===== config.mk =====
export PLATFORM = ihp-sg13g2
export DESIGN_NAME = top_entity
export DESIGN_NICKNAME = d
export VERILOG_FILES = /design/src/rtl/top_entity.sv
export SDC_FILE = /design/constraint.sdc
export NUM_CORES = 1
export LEC_CHECK = 0
export ABC_AREA = 1
export BUFFER_PORTS_ARGS = -buffer_cell sg13g2_buf_2
export CAP_MARGIN = 20
export CORE_MARGIN = 25
export CORE_UTILIZATION = 45
export DETAILED_ROUTE_END_ITERATION = 12
export SLEW_MARGIN = 40
export SYNTH_ARGS = -nofsm -noshare
export SYNTH_HDL_FRONTEND = slang
export SYNTH_SLANG_ARGS = --single-unit

===== constraint.sdc =====
create_clock -name clk -period 7.95 [get_ports clk]
set_input_delay 1.59 -clock clk [delete_from_list [all_inputs] [get_ports clk]]
set_output_delay 1.59 -clock clk [all_outputs]
set_load 0.01 [all_outputs]

===== src/rtl/top_entity.sv =====
// top_entity: two-input stream runtime monitor.
// The HLC timestamps input events and periodic ticks into an event queue.
// The LLC pops one event at a time and evaluates three output streams:
//   o0 = a + b      (when both inputs are new)
//   o1 = o1' + o0   (with o0)
//   o2 = o1         (on ticks, after the same event's o1 update)
// Optional debug visibility is enabled with the macro TOP_ENTITY_DEBUG_EN.
module top_entity #(
   parameter int unsigned QUEUE_DEPTH   = 4,
   parameter int unsigned PERIOD_CYCLES = 250
) (
   input  logic               clk,
   input  logic               rst,
   input  logic               en,
   input  logic signed [63:0] input_0,
   input  logic               new_input_0,
   input  logic signed [63:0] input_1,
   input  logic               new_input_1,
   output logic signed [63:0] output_0,
   output logic               output_0_aktv,
   output logic signed [63:0] output_1,
   output logic               output_1_aktv,
   output logic signed [63:0] output_2,
   output logic               output_2_aktv,
   output logic signed [63:0] llc_tag,
   output logic               llc_to_pop,
   output logic               llc_is_valid_event,
   output logic               q_push_valid,
   output logic               q_pop_valid
);

   localparam int unsigned DATA_W = 64;
   localparam int unsigned TS_W   = 64;
   localparam int unsigned PTR_W  = (QUEUE_DEPTH > 1) ? $clog2(QUEUE_DEPTH) : 1;
   localparam int unsigned CNT_W  = $clog2(QUEUE_DEPTH + 1);
   localparam int unsigned PER_W  = (PERIOD_CYCLES > 1) ? $clog2(PERIOD_CYCLES) : 1;

   typedef struct packed {
      logic [TS_W-1:0]   ts;
      logic              n0;
      logic [DATA_W-1:0] a;
      logic              n1;
      logic [DATA_W-1:0] b;
      logic              tick;
   } event_t;

   typedef enum logic [1:0] {
      ST_IDLE  = 2'd0,
      ST_EVAL0 = 2'd1,
      ST_EVAL1 = 2'd2
   } state_t;

   // Power-up values equal reset values so the block runs without rst.
   logic [TS_W-1:0]   ts_q    = '0;
   logic [PER_W-1:0]  per_q   = '0;
   logic [PTR_W-1:0]  wr_q    = '0;
   logic [PTR_W-1:0]  rd_q    = '0;
   logic [CNT_W-1:0]  cnt_q   = '0;
   state_t            state_q = ST_IDLE;
   state_t            state_d;
   event_t            cur_q   = '0;
   logic [DATA_W-1:0] o0_q    = '0;
   logic [TS_W-1:0]   tag_q   = '0;
   logic [DATA_W-1:0] out0_q  = '0;
   logic [DATA_W-1:0] out1_q  = '0;
   logic [DATA_W-1:0] out2_q  = '0;
   logic              aktv0_q = 1'b0;
   logic              aktv1_q = 1'b0;
   logic              aktv2_q = 1'b0;

   event_t            mem [QUEUE_DEPTH];

   logic              tick;
   logic              ev_valid;
   logic              full;
   logic              empty;
   logic              push;
   logic              pop;
   logic              cur_both;
   logic [DATA_W-1:0] o1_next;
   event_t            ev_in;

   // Wrapping queue pointer increment (depth need not be a power of two).
   function automatic logic [PTR_W-1:0] ptr_inc(input logic [PTR_W-1:0] p);
      return (p == PTR_W'(QUEUE_DEPTH - 1)) ? '0 : p + PTR_W'(1);
   endfunction

   // HLC: tick detection, event assembly and push acceptance.
   always_comb begin
      tick     = (per_q == PER_W'(PERIOD_CYCLES - 1));
      ev_valid = en & (new_input_0 | new_input_1 | tick);
      full     = (cnt_q == CNT_W'(QUEUE_DEPTH));
      empty    = (cnt_q == '0);
      ev_in    = '{ts: ts_q, n0: new_input_0, a: input_0,
                   n1: new_input_1, b: input_1, tick: tick};
      push     = ev_valid & (~full | pop);
   end

   // LLC next-state logic; a pop happens only from IDLE with a non-empty queue.
   always_comb begin
      state_d = state_q;
      pop     = 1'b0;
      case (state_q)
         ST_IDLE: begin
            if (en && !empty) begin
               pop     = 1'b1;
               state_d = ST_EVAL0;
            end
         end
         ST_EVAL0: if (en) state_d = ST_EVAL1;
         ST_EVAL1: if (en) state_d = ST_IDLE;
         default:  state_d = ST_IDLE;
      endcase
   end

   // LLC state register.
   always_ff @(posedge clk) begin
      if (rst) state_q <= ST_IDLE;
      else     state_q <= state_d;
   end

   // Timestamp and period counters advance together on every enabled cycle.
   always_ff @(posedge clk) begin
      if (rst) begin
         ts_q  <= '0;
         per_q <= '0;
      end else if (en) begin
         ts_q  <= ts_q + TS_W'(1);
         per_q <= tick ? '0 : per_q + PER_W'(1);
      end
   end

   // Queue storage; contents are don't-care while the entry is unoccupied.
   always_ff @(posedge clk) begin
      if (push) mem[wr_q] <= ev_in;
   end

   // Queue pointers and occupancy.
   always_ff @(posedge clk) begin
      if (rst) begin
         wr_q  <= '0;
         rd_q  <= '0;
         cnt_q <= '0;
      end else begin
         if (push) wr_q <= ptr_inc(wr_q);
         if (pop)  rd_q <= ptr_inc(rd_q);
         case ({push, pop})
            2'b10:   cnt_q <= cnt_q + CNT_W'(1);
            2'b01:   cnt_q <= cnt_q - CNT_W'(1);
            default: cnt_q <= cnt_q;
         endcase
      end
   end

   assign cur_both = cur_q.n0 & cur_q.n1;
   assign o1_next  = out1_q + o0_q;

   // LLC datapath: latch on pop, o0 in EVAL0, o1/o2 and pulses in EVAL1.
   always_ff @(posedge clk) begin
      if (rst) begin
         cur_q   <= '0;
         tag_q   <= '0;
         o0_q    <= '0;
         out0_q  <= '0;
         out1_q  <= '0;
         out2_q  <= '0;
         aktv0_q <= 1'b0;
         aktv1_q <= 1'b0;
         aktv2_q <= 1'b0;
      end else begin
         aktv0_q <= 1'b0;
         aktv1_q <= 1'b0;
         aktv2_q <= 1'b0;
         if (pop) begin
            cur_q <= mem[rd_q];
            tag_q <= mem[rd_q].ts;
         end
         if (en && state_q == ST_EVAL0 && cur_both) begin
            o0_q <= cur_q.a + cur_q.b;
         end
         if (en && state_q == ST_EVAL1) begin
            if (cur_both) begin
               out0_q  <= o0_q;
               out1_q  <= o1_next;
               aktv0_q <= 1'b1;
               aktv1_q <= 1'b1;
            end
            if (cur_q.tick) begin
               out2_q  <= cur_both ? o1_next : out1_q;
               aktv2_q <= 1'b1;
            end
         end
      end
   end

   // Verdict outputs; pulses are suppressed while the block is disabled.
   assign output_0      = out0_q;
   assign output_1      = out1_q;
   assign output_2      = out2_q;
   assign output_0_aktv = aktv0_q & en;
   assign output_1_aktv = aktv1_q & en;
   assign output_2_aktv = aktv2_q & en;

`ifdef TOP_ENTITY_DEBUG_EN
   // Live debug view of the LLC and queue handshake.
   assign llc_tag            = tag_q;
   assign llc_to_pop         = (state_q == ST_IDLE);
   assign llc_is_valid_event = (state_q != ST_IDLE);
   assign q_push_valid       = push;
   assign q_pop_valid        = pop;
`else
   // Debug ports tied off; the tag register is kept but not observed.
   logic unused_tag;
   assign unused_tag         = ^tag_q;
   assign llc_tag            = '0;
   assign llc_to_pop         = 1'b0;
   assign llc_is_valid_event = 1'b0;
   assign q_push_valid       = 1'b0;
   assign q_pop_valid        = 1'b0;
`endif

endmodule


==> flow_summary.yaml, run 1 <==
critical_path:
  path_buf_inv: 4
  crit_chain: "buf_2, buf_1, nand2_1, inv_1, buf_2"
  critPathMaxFanout: 8
  worst_ep_required_time_ns: 6.36
  crit_slowest_cell: "buf_1"
  critPathKind: "input pin to output pin"
  worstPathArrival_ns: 2.16
  startpoint_type: "input pin"
  critPathTopFamily: "buffers and inverters"
  crit_path_end_kind: "output pin"
  cpPeakStageDelay_ns: 0.25
  crit_top_cell: "buf_2"
route:
  wl_metal3_um: 88730
  routed_via_density: 5.424
  vias: 38540
  wirelength_metal2_um: 85130
  drc: 0
  wl_metal4_um: 2790
  drt_pass1_iterations: 5
  drtAntennaViolNets: 0
  finalWirelength_um: 176700
  initialDrtViolationCount: 1634
  wl_per_cell_um: 24.86
synth:
  syn_inst: 5650
  synthesis.area_mm2: 0.08663
  synth_flop_cell: "dfrbpq_1"
  synth.area.top_cells: "dfrbpq_1, o21ai_1, nand2_1"
  synth_warnings: 1
  yosysMostFrequentCell: "dfrbpq_1"
  ys_ff_latch: 930
  yosysTopAreaCellShare_pct: 52.59
  synth_area_leader_cell: "dfrbpq_1"
  avgSynthCellArea_um2: 15.33
  synthTopCellsByCount: "dfrbpq_1, o21ai_1, nand2_1"
  synth_cell_types: 36
  ys_seq_area_share_pct: 52.59
finish:
  drive_gt1_share_pct: 9.077
  syn2layout_area_growth_pct: 20.04
  nFillCells: 10570
  final_cells: 7106
  nNetsFinal: 7229
  num_antenna_cells: 0
sta:
  final_max_slew_viol_count: 0
  final.period_utilization_pct: 47.22
  drv_fanout: 1
  hold_ws_ns: 0.2827
  setup_ws_ns: 4.196
  fin_worst_skew_ns: 0.01645
  period_minus_slack_ns: 3.754
  worstMarginPinSlew_ns: 0.6748
  hold_viol: 0
  tns_ns: 0
  setup_viol: 0
  max_clock_freq_mhz: 266.4
  relSlewSlack_pct: 73.09
  rsz0062_at_grt: "false"
grt:
  antenna_found_initial: 2
  grt_pass1_vias: 39590
  grt_max_degree: 17
  busiest_layer: "Metal2"
  grt_use_metal3_pct: 17.32
  grt_pass1_wl_um: 266300
  gr-usage-metal2_pct: 20.14
  grtUsageTotal_pct: 9.325
  grt.overflow.total: 0
  grt_use_metal4_pct: 0.02436
power_and_ir_drop:
  p_int_w: 0.01114
  pwr_density_cell_mw_per_mm2: 132.4
  pwr-share-clk_pct: 34.8
  power.switching_w: 0.002618
  ir_drop_mv: 3.392
  comb_power_share_pct: 10.0
  leakage_nw: 5973
  p_sw_share_pct: 19.02
  seq_power_share_pct: 55.2
floorplan:
  io_pins: 396
  die_w_um: 488.8
  coreArea_mm2: 0.1905
  start_util_pct: 45.48
  dieArea_mm2: 0.2389
  die_y_um: 488.8
  tap_cells: 0
  rows: 115
job:
  drv_cap: 0
placement:
  place_inst: 6928
  place_hpwl_um: 140800
  place_ws_ns: 3.875
  numPortBuffers: 327
  place.gp.congestion: 0.5117
cts:
  cts_sinks: 930
  clk_latency_ns: 0.42
  cts_buffers: 166
  clockBufferDepth: 4
  clockRootBuffer: "buf_16"
  cts.htree.levels: 5
  cts_resized: 0
  cts_setup_buffers: 0
  cts_hold_buffers: 0
  clkTransAtPathRegs_ns: 0.02
  cts_tree: "done"
status:
  outcome: "complete, but fails checks"
  violations: "fanout limit"
hold_path:
  holdCritPathClass: "register to register"
==> worst min-delay path, delay by kind of cell, from the launching register on <==
| kind | cells | cell delay [ns] |
|---|---|---|
| flops | 1 | 0.17 |
| simple gates | 1 | 0.04 |
| compound gates | 1 | 0.04 |
==> placed cells by master, fill, tap and decap left out, types with 104 or more instances in the layout <==
cell type / synthesis / layout
dfrbpq_1: 930 / 930
tiehi: 1 / 930
o21ai_1: 920 / 920
nand2_1: 879 / 879
a21oi_1: 680 / 680
inv_1: 537 / 537
buf_1: 497 / 484
buf_2: 8 / 327
nor2_1: 245 / 245
buf_16: 10 / 178
nand2b_1: 166 / 166
a22oi_1: 149 / 149
mux2_1: 131 / 131
nand2_2: 108 / 108
xnor2_1: 104 / 104
==> kinds of logic (layout without fill, tap and decap cells) <==
kind of cell              count (synthesis)  count (layout)  share of synthesized area (%)
xor gates and xnor gates                124             124                          2.078
DFF                                     930             930                          52.59
buffers and inverters                  1067            1527                          8.483
and+or+nand+nor                        1609            1609                          14.88
AOI/OAI and AO/OA                      1787            1787                          19.21
other                                     2             998                        0.01676
muxes                                   131             131                          2.744
==> flip-flops by register name, summed over array words and instances (netlist names) <==
| name | flops |
|---|---|
| aktv1_q | 1 |
| aktv2_q | 1 |
| cnt_q | 3 |
| cur_q | 131 |
| mem | 524 |
| o0_q | 64 |
| output_0 | 64 |
| output_1 | 64 |
| output_2 | 64 |
| per_q | 8 |
| rd_q | 2 |
| state_q | 2 |
| wr_q | 2 |
==> power groups by stage <==
stage | Clock (W) | Combinational [W] | Sequential, W
global placement | 0 | 0.00133 | 0.00763
global route | 0.00501 | 0.00157 | 0.00766
CTS | 0.00483 | 0.00138 | 0.00760
floorplan | 0 | 0.00101 | 0.00756
detailed placement | 0 | 0.00136 | 0.00765
finish | 0.00479 | 0.00137 | 0.00760
==> stage by stage <==
stage | cell area, µm² | power [W] | utilization, %
after floorplan | 93860 | 0.008573 | -
after global placement | 95920 | 0.008965 | 50.35
after detailed placement | 95920 | 0.009012 | 50.35
after CTS | 104000 | 0.01381 | 54.59
after global routing | 104000 | 0.01424 | 54.59
final | 104000 | 0.01377 | 54.59
==> final timing paths <==
| kind | startpoint | end | slack, ns | depth (start not counted) |
|---|---|---|---|---|
| min | mem[3][62]$_DFFE_PP_ | mem[3][62]$_DFFE_PP_ | 0.28 | 2 |
| max reg2reg | output_1[1]$_SDFFE_PP0P_ | output_1[63]$_SDFFE_PP0P_ | 4.50 | 41 |
| min reg2reg | mem[3][62]$_DFFE_PP_ | mem[3][62]$_DFFE_PP_ | 0.28 | 2 |
| max | en | output_1_aktv | 4.20 | 5 |
==> layout make-up <==
class                      instances  area (µm²)  share of cell area [%]
clock buffer                     178        8074                   7.764
multi-input combinational       3651       33710                   32.41
inverter                         538        2930                   2.818
sequential                       930       45560                   43.81
tie                              998        7243                   6.965
timing repair buffer             811        6479                   6.230
==> routing by layer <==
metal | part of all wire (%) | vias up
Metal1 | - | 21120
Metal2 | 48 | 16930
Metal3 | 50 | 480
Metal4 | 1.6 | 9
Metal5 | 0.023 | -
Power figures use the tool's default switching activity.
==> inputs of run 2 (changes only) <==
--- a/config.mk
+++ b/config.mk
@@ -11,6 +11,7 @@
 export CORE_MARGIN = 25
 export CORE_UTILIZATION = 45
 export DETAILED_ROUTE_END_ITERATION = 12
+export PLACE_DENSITY = 0.67
 export SLEW_MARGIN = 40
 export SYNTH_ARGS = -nofsm -noshare
 export SYNTH_HDL_FRONTEND = slang
==> constraint.sdc (replaced) <==
create_clock -name clk -period 3.3 [get_ports clk]
set_input_delay 0.66 -clock clk [delete_from_list [all_inputs] [get_ports clk]]
set_output_delay 0.66 -clock clk [all_outputs]
set_load 0.01 [all_outputs]
==> run 2 against run 1 <==
Compared with the run above:
- sequential power is 140% higher
- sequential cell count unchanged
- power is 140% higher
- the flow still finishes with violations (fanout limit)
- routed wire length increased by 3.5%
- non-clock buffer count increased by 140
- critical endpoint is now output_2[52]$_SDFFE_PP0P_
- cell count up 2.0%
==> flow_summary.yaml, run 2 (synthesis gave the netlist of run 1 again) <==
sta:
  final_max_slew_viol_count: 0
  rsz0062_at_grt: "true"
  period_minus_slack_ns: 3.159
  hold_viol: 0
  worstMarginPinSlew_ns: 0.6331
  setup_viol: 0
  hold_ws_ns: 0.2836
  max_clock_freq_mhz: 316.5
  relSlewSlack_pct: 74.75
  drv_fanout: 1
  setup_ws_ns: 0.1408
  final.period_utilization_pct: 95.73
  fin_worst_skew_ns: 0.01077
cts:
  clockBufferDepth: 4
  cts_buffers: 166
  clockRootBuffer: "buf_16"
  clk_latency_ns: 0.41
  cts.htree.levels: 5
  cts_sinks: 930
  cts_tree: "done"
  clkTransAtPathRegs_ns: 0.02
floorplan:
  dieArea_mm2: 0.2389
  die_w_um: 488.8
  tap_cells: 0
  die_y_um: 488.8
  coreArea_mm2: 0.1905
  io_pins: 396
  rows: 115
  start_util_pct: 45.48
placement:
  place.gp.congestion: 0.5135
  place_hpwl_um: 145000
  place_ws_ns: 0.003937
  numPortBuffers: 327
grt:
  grt.overflow.total: 0
  grt_pass1_vias: 40820
  antenna_found_initial: 1
  grt_max_degree: 17
  grtUsageTotal_pct: 9.632
  grt_pass1_wl_um: 275900
finish:
  final_common_cell: "tiehi"
  nFillCells: 10510
  syn2layout_area_growth_pct: 21.80
  layout_common_cells: "tiehi, dfrbpq_1, o21ai_1, nand2_1, a21oi_1"
  nNetsFinal: 7369
  largest_register: "mem"
  largest_registers: "mem: 524 flops, cur_q: 131 flops"
  multi_input_area_mm2: 0.03389
  drive_gt1_share_pct: 10.53
  largest_reg_flops: 524
  num_antenna_cells: 0
  seq_area_mm2: 0.04557
critical_path:
  worst_ep_required_time_ns: 3.58
  cpPeakStageDelay_ns: 0.20
  worstPathArrival_ns: 3.44
  crit_top_cell: "nand2_2"
  crit_slowest_cell: "dfrbpq_2"
  crit_path_end_kind: "register"
  critPathKind: "register to register"
  startpoint_type: "register"
  critPathMaxFanout: 4
route:
  wirelength_metal2_um: 87310
  drt_pass1_iterations: 5
  drtAntennaViolNets: 0
  wl_metal4_um: 3569
  initialDrtViolationCount: 1581
  wl_metal3_um: 91910
  finalWirelength_um: 182800
  drc: 0
  vias: 39390
  wl_per_cell_um: 25.23
  routed_via_density: 5.436
power_and_ir_drop:
  leakage_nw: 5901
  ir_drop_mv: 19.90
  pwr_density_cell_mw_per_mm2: 314.5
job:
  drv_cap: 0
status:
  outcome: "complete, but fails checks"
  violations: "fanout limit"
hold_path:
  holdCritPathClass: "register to register"
-- run 2: changes by cell type in the layout (fill, tap and decap cells not counted), sizes merged --
cell / before / now
buf: 989 / 1129
-- run 2: final cells by class --
| cell class | instances | area share, % |
|---|---|---|
| clock buffers | 178 | 7.652 |
| inverters | 538 | 2.777 |
| multi-input cells | 3651 | 32.12 |
| flip-flops and latches | 930 | 43.19 |
| tie cells | 998 | 6.865 |
| repair buffers | 951 | 7.399 |
-- run 2: power breakdown --
group / switching, W / internal, W
combinational: 0.00203 / 0.00135
sequential: 0.000618 / 0.0177
clock: 0.00366 / 0.00784
-- run 2: worst paths after layout --
kind                            depth (start not counted)                       from                   endpoint  slack [ns]
worst min register to register                          2  output_0[44]$_SDFFE_PP0P_  output_0[44]$_SDFFE_PP0P_        0.28
worst min-delay path                                    2  output_0[44]$_SDFFE_PP0P_  output_0[44]$_SDFFE_PP0P_        0.28
worst max-delay path                                   40   output_1[0]$_SDFFE_PP0P_  output_2[52]$_SDFFE_PP0P_        0.14
worst max register to register                         40   output_1[0]$_SDFFE_PP0P_  output_2[52]$_SDFFE_PP0P_        0.14
-- run 2: critical path, delay by kind of cell (launching register included) --
kind | cells | cell delay (ns)
compound gates | 4 | 0.53
xor+xnor | 1 | 0.11
buf+inv | 1 | 0.08
flops | 1 | 0.20
simple gates | 34 | 2.10
-- run 2: stage by stage --
step / cell area [µm²] / instances / total power, W / setup TNS (ns) / util, %
finish: 105500 / 7246 / 0.03319 / 0 / 55.39
global route: 105500 / 7246 / 0.03432 / -1.355 / 55.39
CTS: 104800 / 7176 / 0.03328 / 0 / 55.02
detailed placement: 96730 / 6997 / 0.02176 / 0 / 50.78
global placement: 96730 / 6996 / 0.02164 / 0 / 50.77
floorplan: 93860 / 6646 / 0.02065 / 0 / -
-- run 2: routing by layer --
metal	share of wire, %	vias up	GRT usage, %
Metal5	0.031	-	0
Metal1	-	21370	-
Metal2	48	17490	20.72
Metal3	50	515	17.84
Metal4	2.0	6	0.1688
-- run 2: repair_timing --
action	in CTS	in global routing
pin swaps	2	19
gates resized for setup	0	53
hold buffers	0	0
setup buffers	1	70
setup endpoints to repair	5	38
==> inputs of run 3 (changes only) <==
--- a/config.mk
+++ b/config.mk
@@ -6,12 +6,13 @@
 export NUM_CORES = 1
 export LEC_CHECK = 0
 export ABC_AREA = 1
-export BUFFER_PORTS_ARGS = -buffer_cell sg13g2_buf_2
 export CAP_MARGIN = 20
 export CORE_MARGIN = 25
-export CORE_UTILIZATION = 45
+export CORE_UTILIZATION = 57
 export DETAILED_ROUTE_END_ITERATION = 12
-export PLACE_DENSITY = 0.67
+export DONT_BUFFER_PORTS = 1
+export HOLD_SLACK_MARGIN = 0.02
+export PLACE_DENSITY = 0.79
 export SLEW_MARGIN = 40
 export SYNTH_ARGS = -nofsm -noshare
 export SYNTH_HDL_FRONTEND = slang
==> run 3 against run 2 <==
Compared with the run above:
- the run still ends with fanout limit unresolved
- cell count fell by 4.7%
- clock power barely moved
- largest power group unchanged
- critical path depth rose by 3
- sequential share of layout area rose by 1.4 points
- worst setup slack got worse by 0.016 ns
- via count rose by 0.24%
- sequential cell count did not move
- highest routed layer unchanged
- die area fell by 19%
- count of clock-buffer cells in the layout did not move
- sequential power barely moved
- combinational power fell by 2%
- maximum frequency fell by 0.51%
==> flow_summary.yaml, run 3 (synthesis gave the netlist of run 1 again) <==
grt:
  grt_max_degree: 39
  grt.overflow.total: 0
  grtUsageTotal_pct: 11.36
  grt_pass1_vias: 38870
  antenna_found_initial: 0
  grt_pass1_wl_um: 267000
finish:
  nNetsFinal: 7030
  largest_reg_flops: 524
  largest_register: "mem"
  layout_common_cells: "tiehi, dfrbpq_1, o21ai_1, nand2_1, a21oi_1"
  num_antenna_cells: 0
  drive_gt1_share_pct: 5.675
  syn2layout_area_growth_pct: 17.98
  largest_registers: "mem: 524 flops, cur_q: 131 flops"
  utilization_pct: 68.10
  final_common_cell: "tiehi"
floorplan:
  tap_cells: 0
  rows: 102
  dieArea_mm2: 0.1935
  coreArea_mm2: 0.1501
  die_y_um: 439.9
  start_util_pct: 57.72
  die_w_um: 439.9
  io_pins: 396
sta:
  max_clock_freq_mhz: 314.9
  final_max_slew_viol_count: 0
  worstMarginPinSlew_ns: 0.6708
  relSlewSlack_pct: 73.25
  hold_viol: 0
  setup_ws_ns: 0.1247
  setup_viol: 0
  final.period_utilization_pct: 96.22
  drv_fanout: 1
  rsz0062_at_grt: "true"
  fin_worst_skew_ns: 0.01422
  period_minus_slack_ns: 3.175
critical_path:
  r2r_end: "output_2[55]$_SDFFE_PP0P_"
  crit_top_cell: "nand2_2"
  crit_slowest_cell: "dfrbpq_2"
  critPathMaxFanout: 3
  crit_path_end_kind: "register"
  r2r_start: "output_1[1]$_SDFFE_PP0P_"
  cpPeakStageDelay_ns: 0.19
  critPathTopFamily: "simple AND/OR/NAND/NOR gates"
  worstPathArrival_ns: 3.46
  worst_ep_required_time_ns: 3.58
  path_buf_inv: 3
  r2r_cells: 43
  critPathKind: "register to register"
  r2r_slack_ns: 0.12
  startpoint_type: "register"
route:
  drt_pass1_iterations: 5
  initialDrtViolationCount: 2143
  wl_per_cell_um: 25.76
  routed_via_density: 5.716
  drtAntennaViolNets: 0
  finalWirelength_um: 178000
  drc: 0
  vias: 39480
cts:
  clockBufferDepth: 4
  cts_hold_buffers: 0
  clk_latency_ns: 0.41
  cts_buffers: 166
  clockRootBuffer: "buf_16"
  cts_sinks: 930
  cts_tree: "done"
  cts.htree.levels: 5
  clkTransAtPathRegs_ns: 0.02
hold_path:
  whs_endpoint: "mem[3][96]$_DFFE_PP_"
  min_delay_path_depth: 2
  holdCritPathClass: "register to register"
  hp-start: "mem[3][96]$_DFFE_PP_"
power_and_ir_drop:
  ir_drop_mv: 8.434
  power_w: 0.03309
  pwr_density_cell_mw_per_mm2: 323.7
  leakage_nw: 3641
status:
  violations: "fanout limit"
  outcome: "complete, but fails checks"
placement:
  place_hpwl_um: 138100
  place.gp.congestion: 0.5288
  numPortBuffers: 0
  place_ws_ns: 0.01475
job:
  drv_cap: 0
## run 3: cell count changes in the layout (fill, tap and decap cells not counted)
cell | previous run | this run
buf_8 | 10 | 0
buf_1 | 559 | 591
a21oi_1 | 678 | 679
dfrbpq_1 | 926 | 924
buf_2 | 373 | 16
dfrbpq_2 | 4 | 6
nand2b_2 | 13 | 12
nand2b_1 | 165 | 166
buf_4 | 9 | 5
a21oi_2 | 3 | 2
## run 3: routing by layer
| layer | vias to the layer above | share of wire (%) | routed length, µm | global-route usage, % |
|---|---|---|---|---|
| Metal1 | 20710 | - | - | - |
| Metal2 | 17820 | 50 | 88860 | 26.18 |
| Metal3 | 941 | 47 | 83880 | 19.76 |
| Metal4 | 7 | 2.9 | 5150 | 0.02761 |
| Metal5 | - | 0.031 | 55 | 0 |
## run 3: cell type report
class                           count  area, µm²
Fill cell                        6963      47880
Sequential cell                   930      45570
Multi-Input combinational cell   3651      33880
Clock buffer                      178       8074
Tie cell                          998       7243
Timing Repair Buffer              612       4507
Inverter                          538       2930
## run 3: worst max path at each step
stage | startpoint | end | slack, ns | depth (start not counted)
after CTS | o0_q[0]$_SDFFE_PP0P_ | output_2[63]$_SDFFE_PP0P_ | 0.03 | 42
after detailed placement | o0_q[0]$_SDFFE_PP0P_ | output_2[63]$_SDFFE_PP0P_ | 0.01 | 41
after global placement | cur_q[2]$_SDFFE_PP0P_ | o0_q[63]$_SDFFE_PP0P_ | 0.08 | 46
after global routing | output_1[1]$_SDFFE_PP0P_ | output_2[60]$_SDFFE_PP0P_ | -0.11 | 42
after floorplan | output_1[1]$_SDFFE_PP0P_ | output_2[56]$_SDFFE_PP0P_ | 0.45 | 43
final | output_1[1]$_SDFFE_PP0P_ | output_2[55]$_SDFFE_PP0P_ | 0.12 | 43
## run 3: what timing repair did
item / 4_1_cts / 5_1_grt
resized for setup: 0 / 53
pin swaps: 1 / 16
setup buffers: 1 / 91
endpoints found under the setup margin: 1 / 38
## run 3: worst register-to-register path, delay by kind of cell (launching register included)
family	cells	stage delay (ns)
and+or+nand+nor	36	2.15
AOI/OAI and AO/OA	3	0.32
buffers and inverters	3	0.28
DFF	1	0.19
xor gates and xnor gates	1	0.10
## run 3: stage by stage
step | instances | TNS [ns] | hold slack, ns | cell area (µm²)
floorplan | 6646 | 0 | 0.2657 | 93860
global placement | 6637 | 0 | 0.2744 | 93280
detailed placement | 6637 | 0 | 0.2784 | 93280
CTS | 6816 | 0 | 0.2501 | 101400
global route | 6907 | -1.301 | 0.2215 | 102200
finish | 6907 | 0 | 0.2832 | 102200
## run 3: power breakdown
group	internal, W	switching, W
Clock	0.00784	0.00360
Combinational	0.00129	0.00201
Sequential	0.0177	0.000650
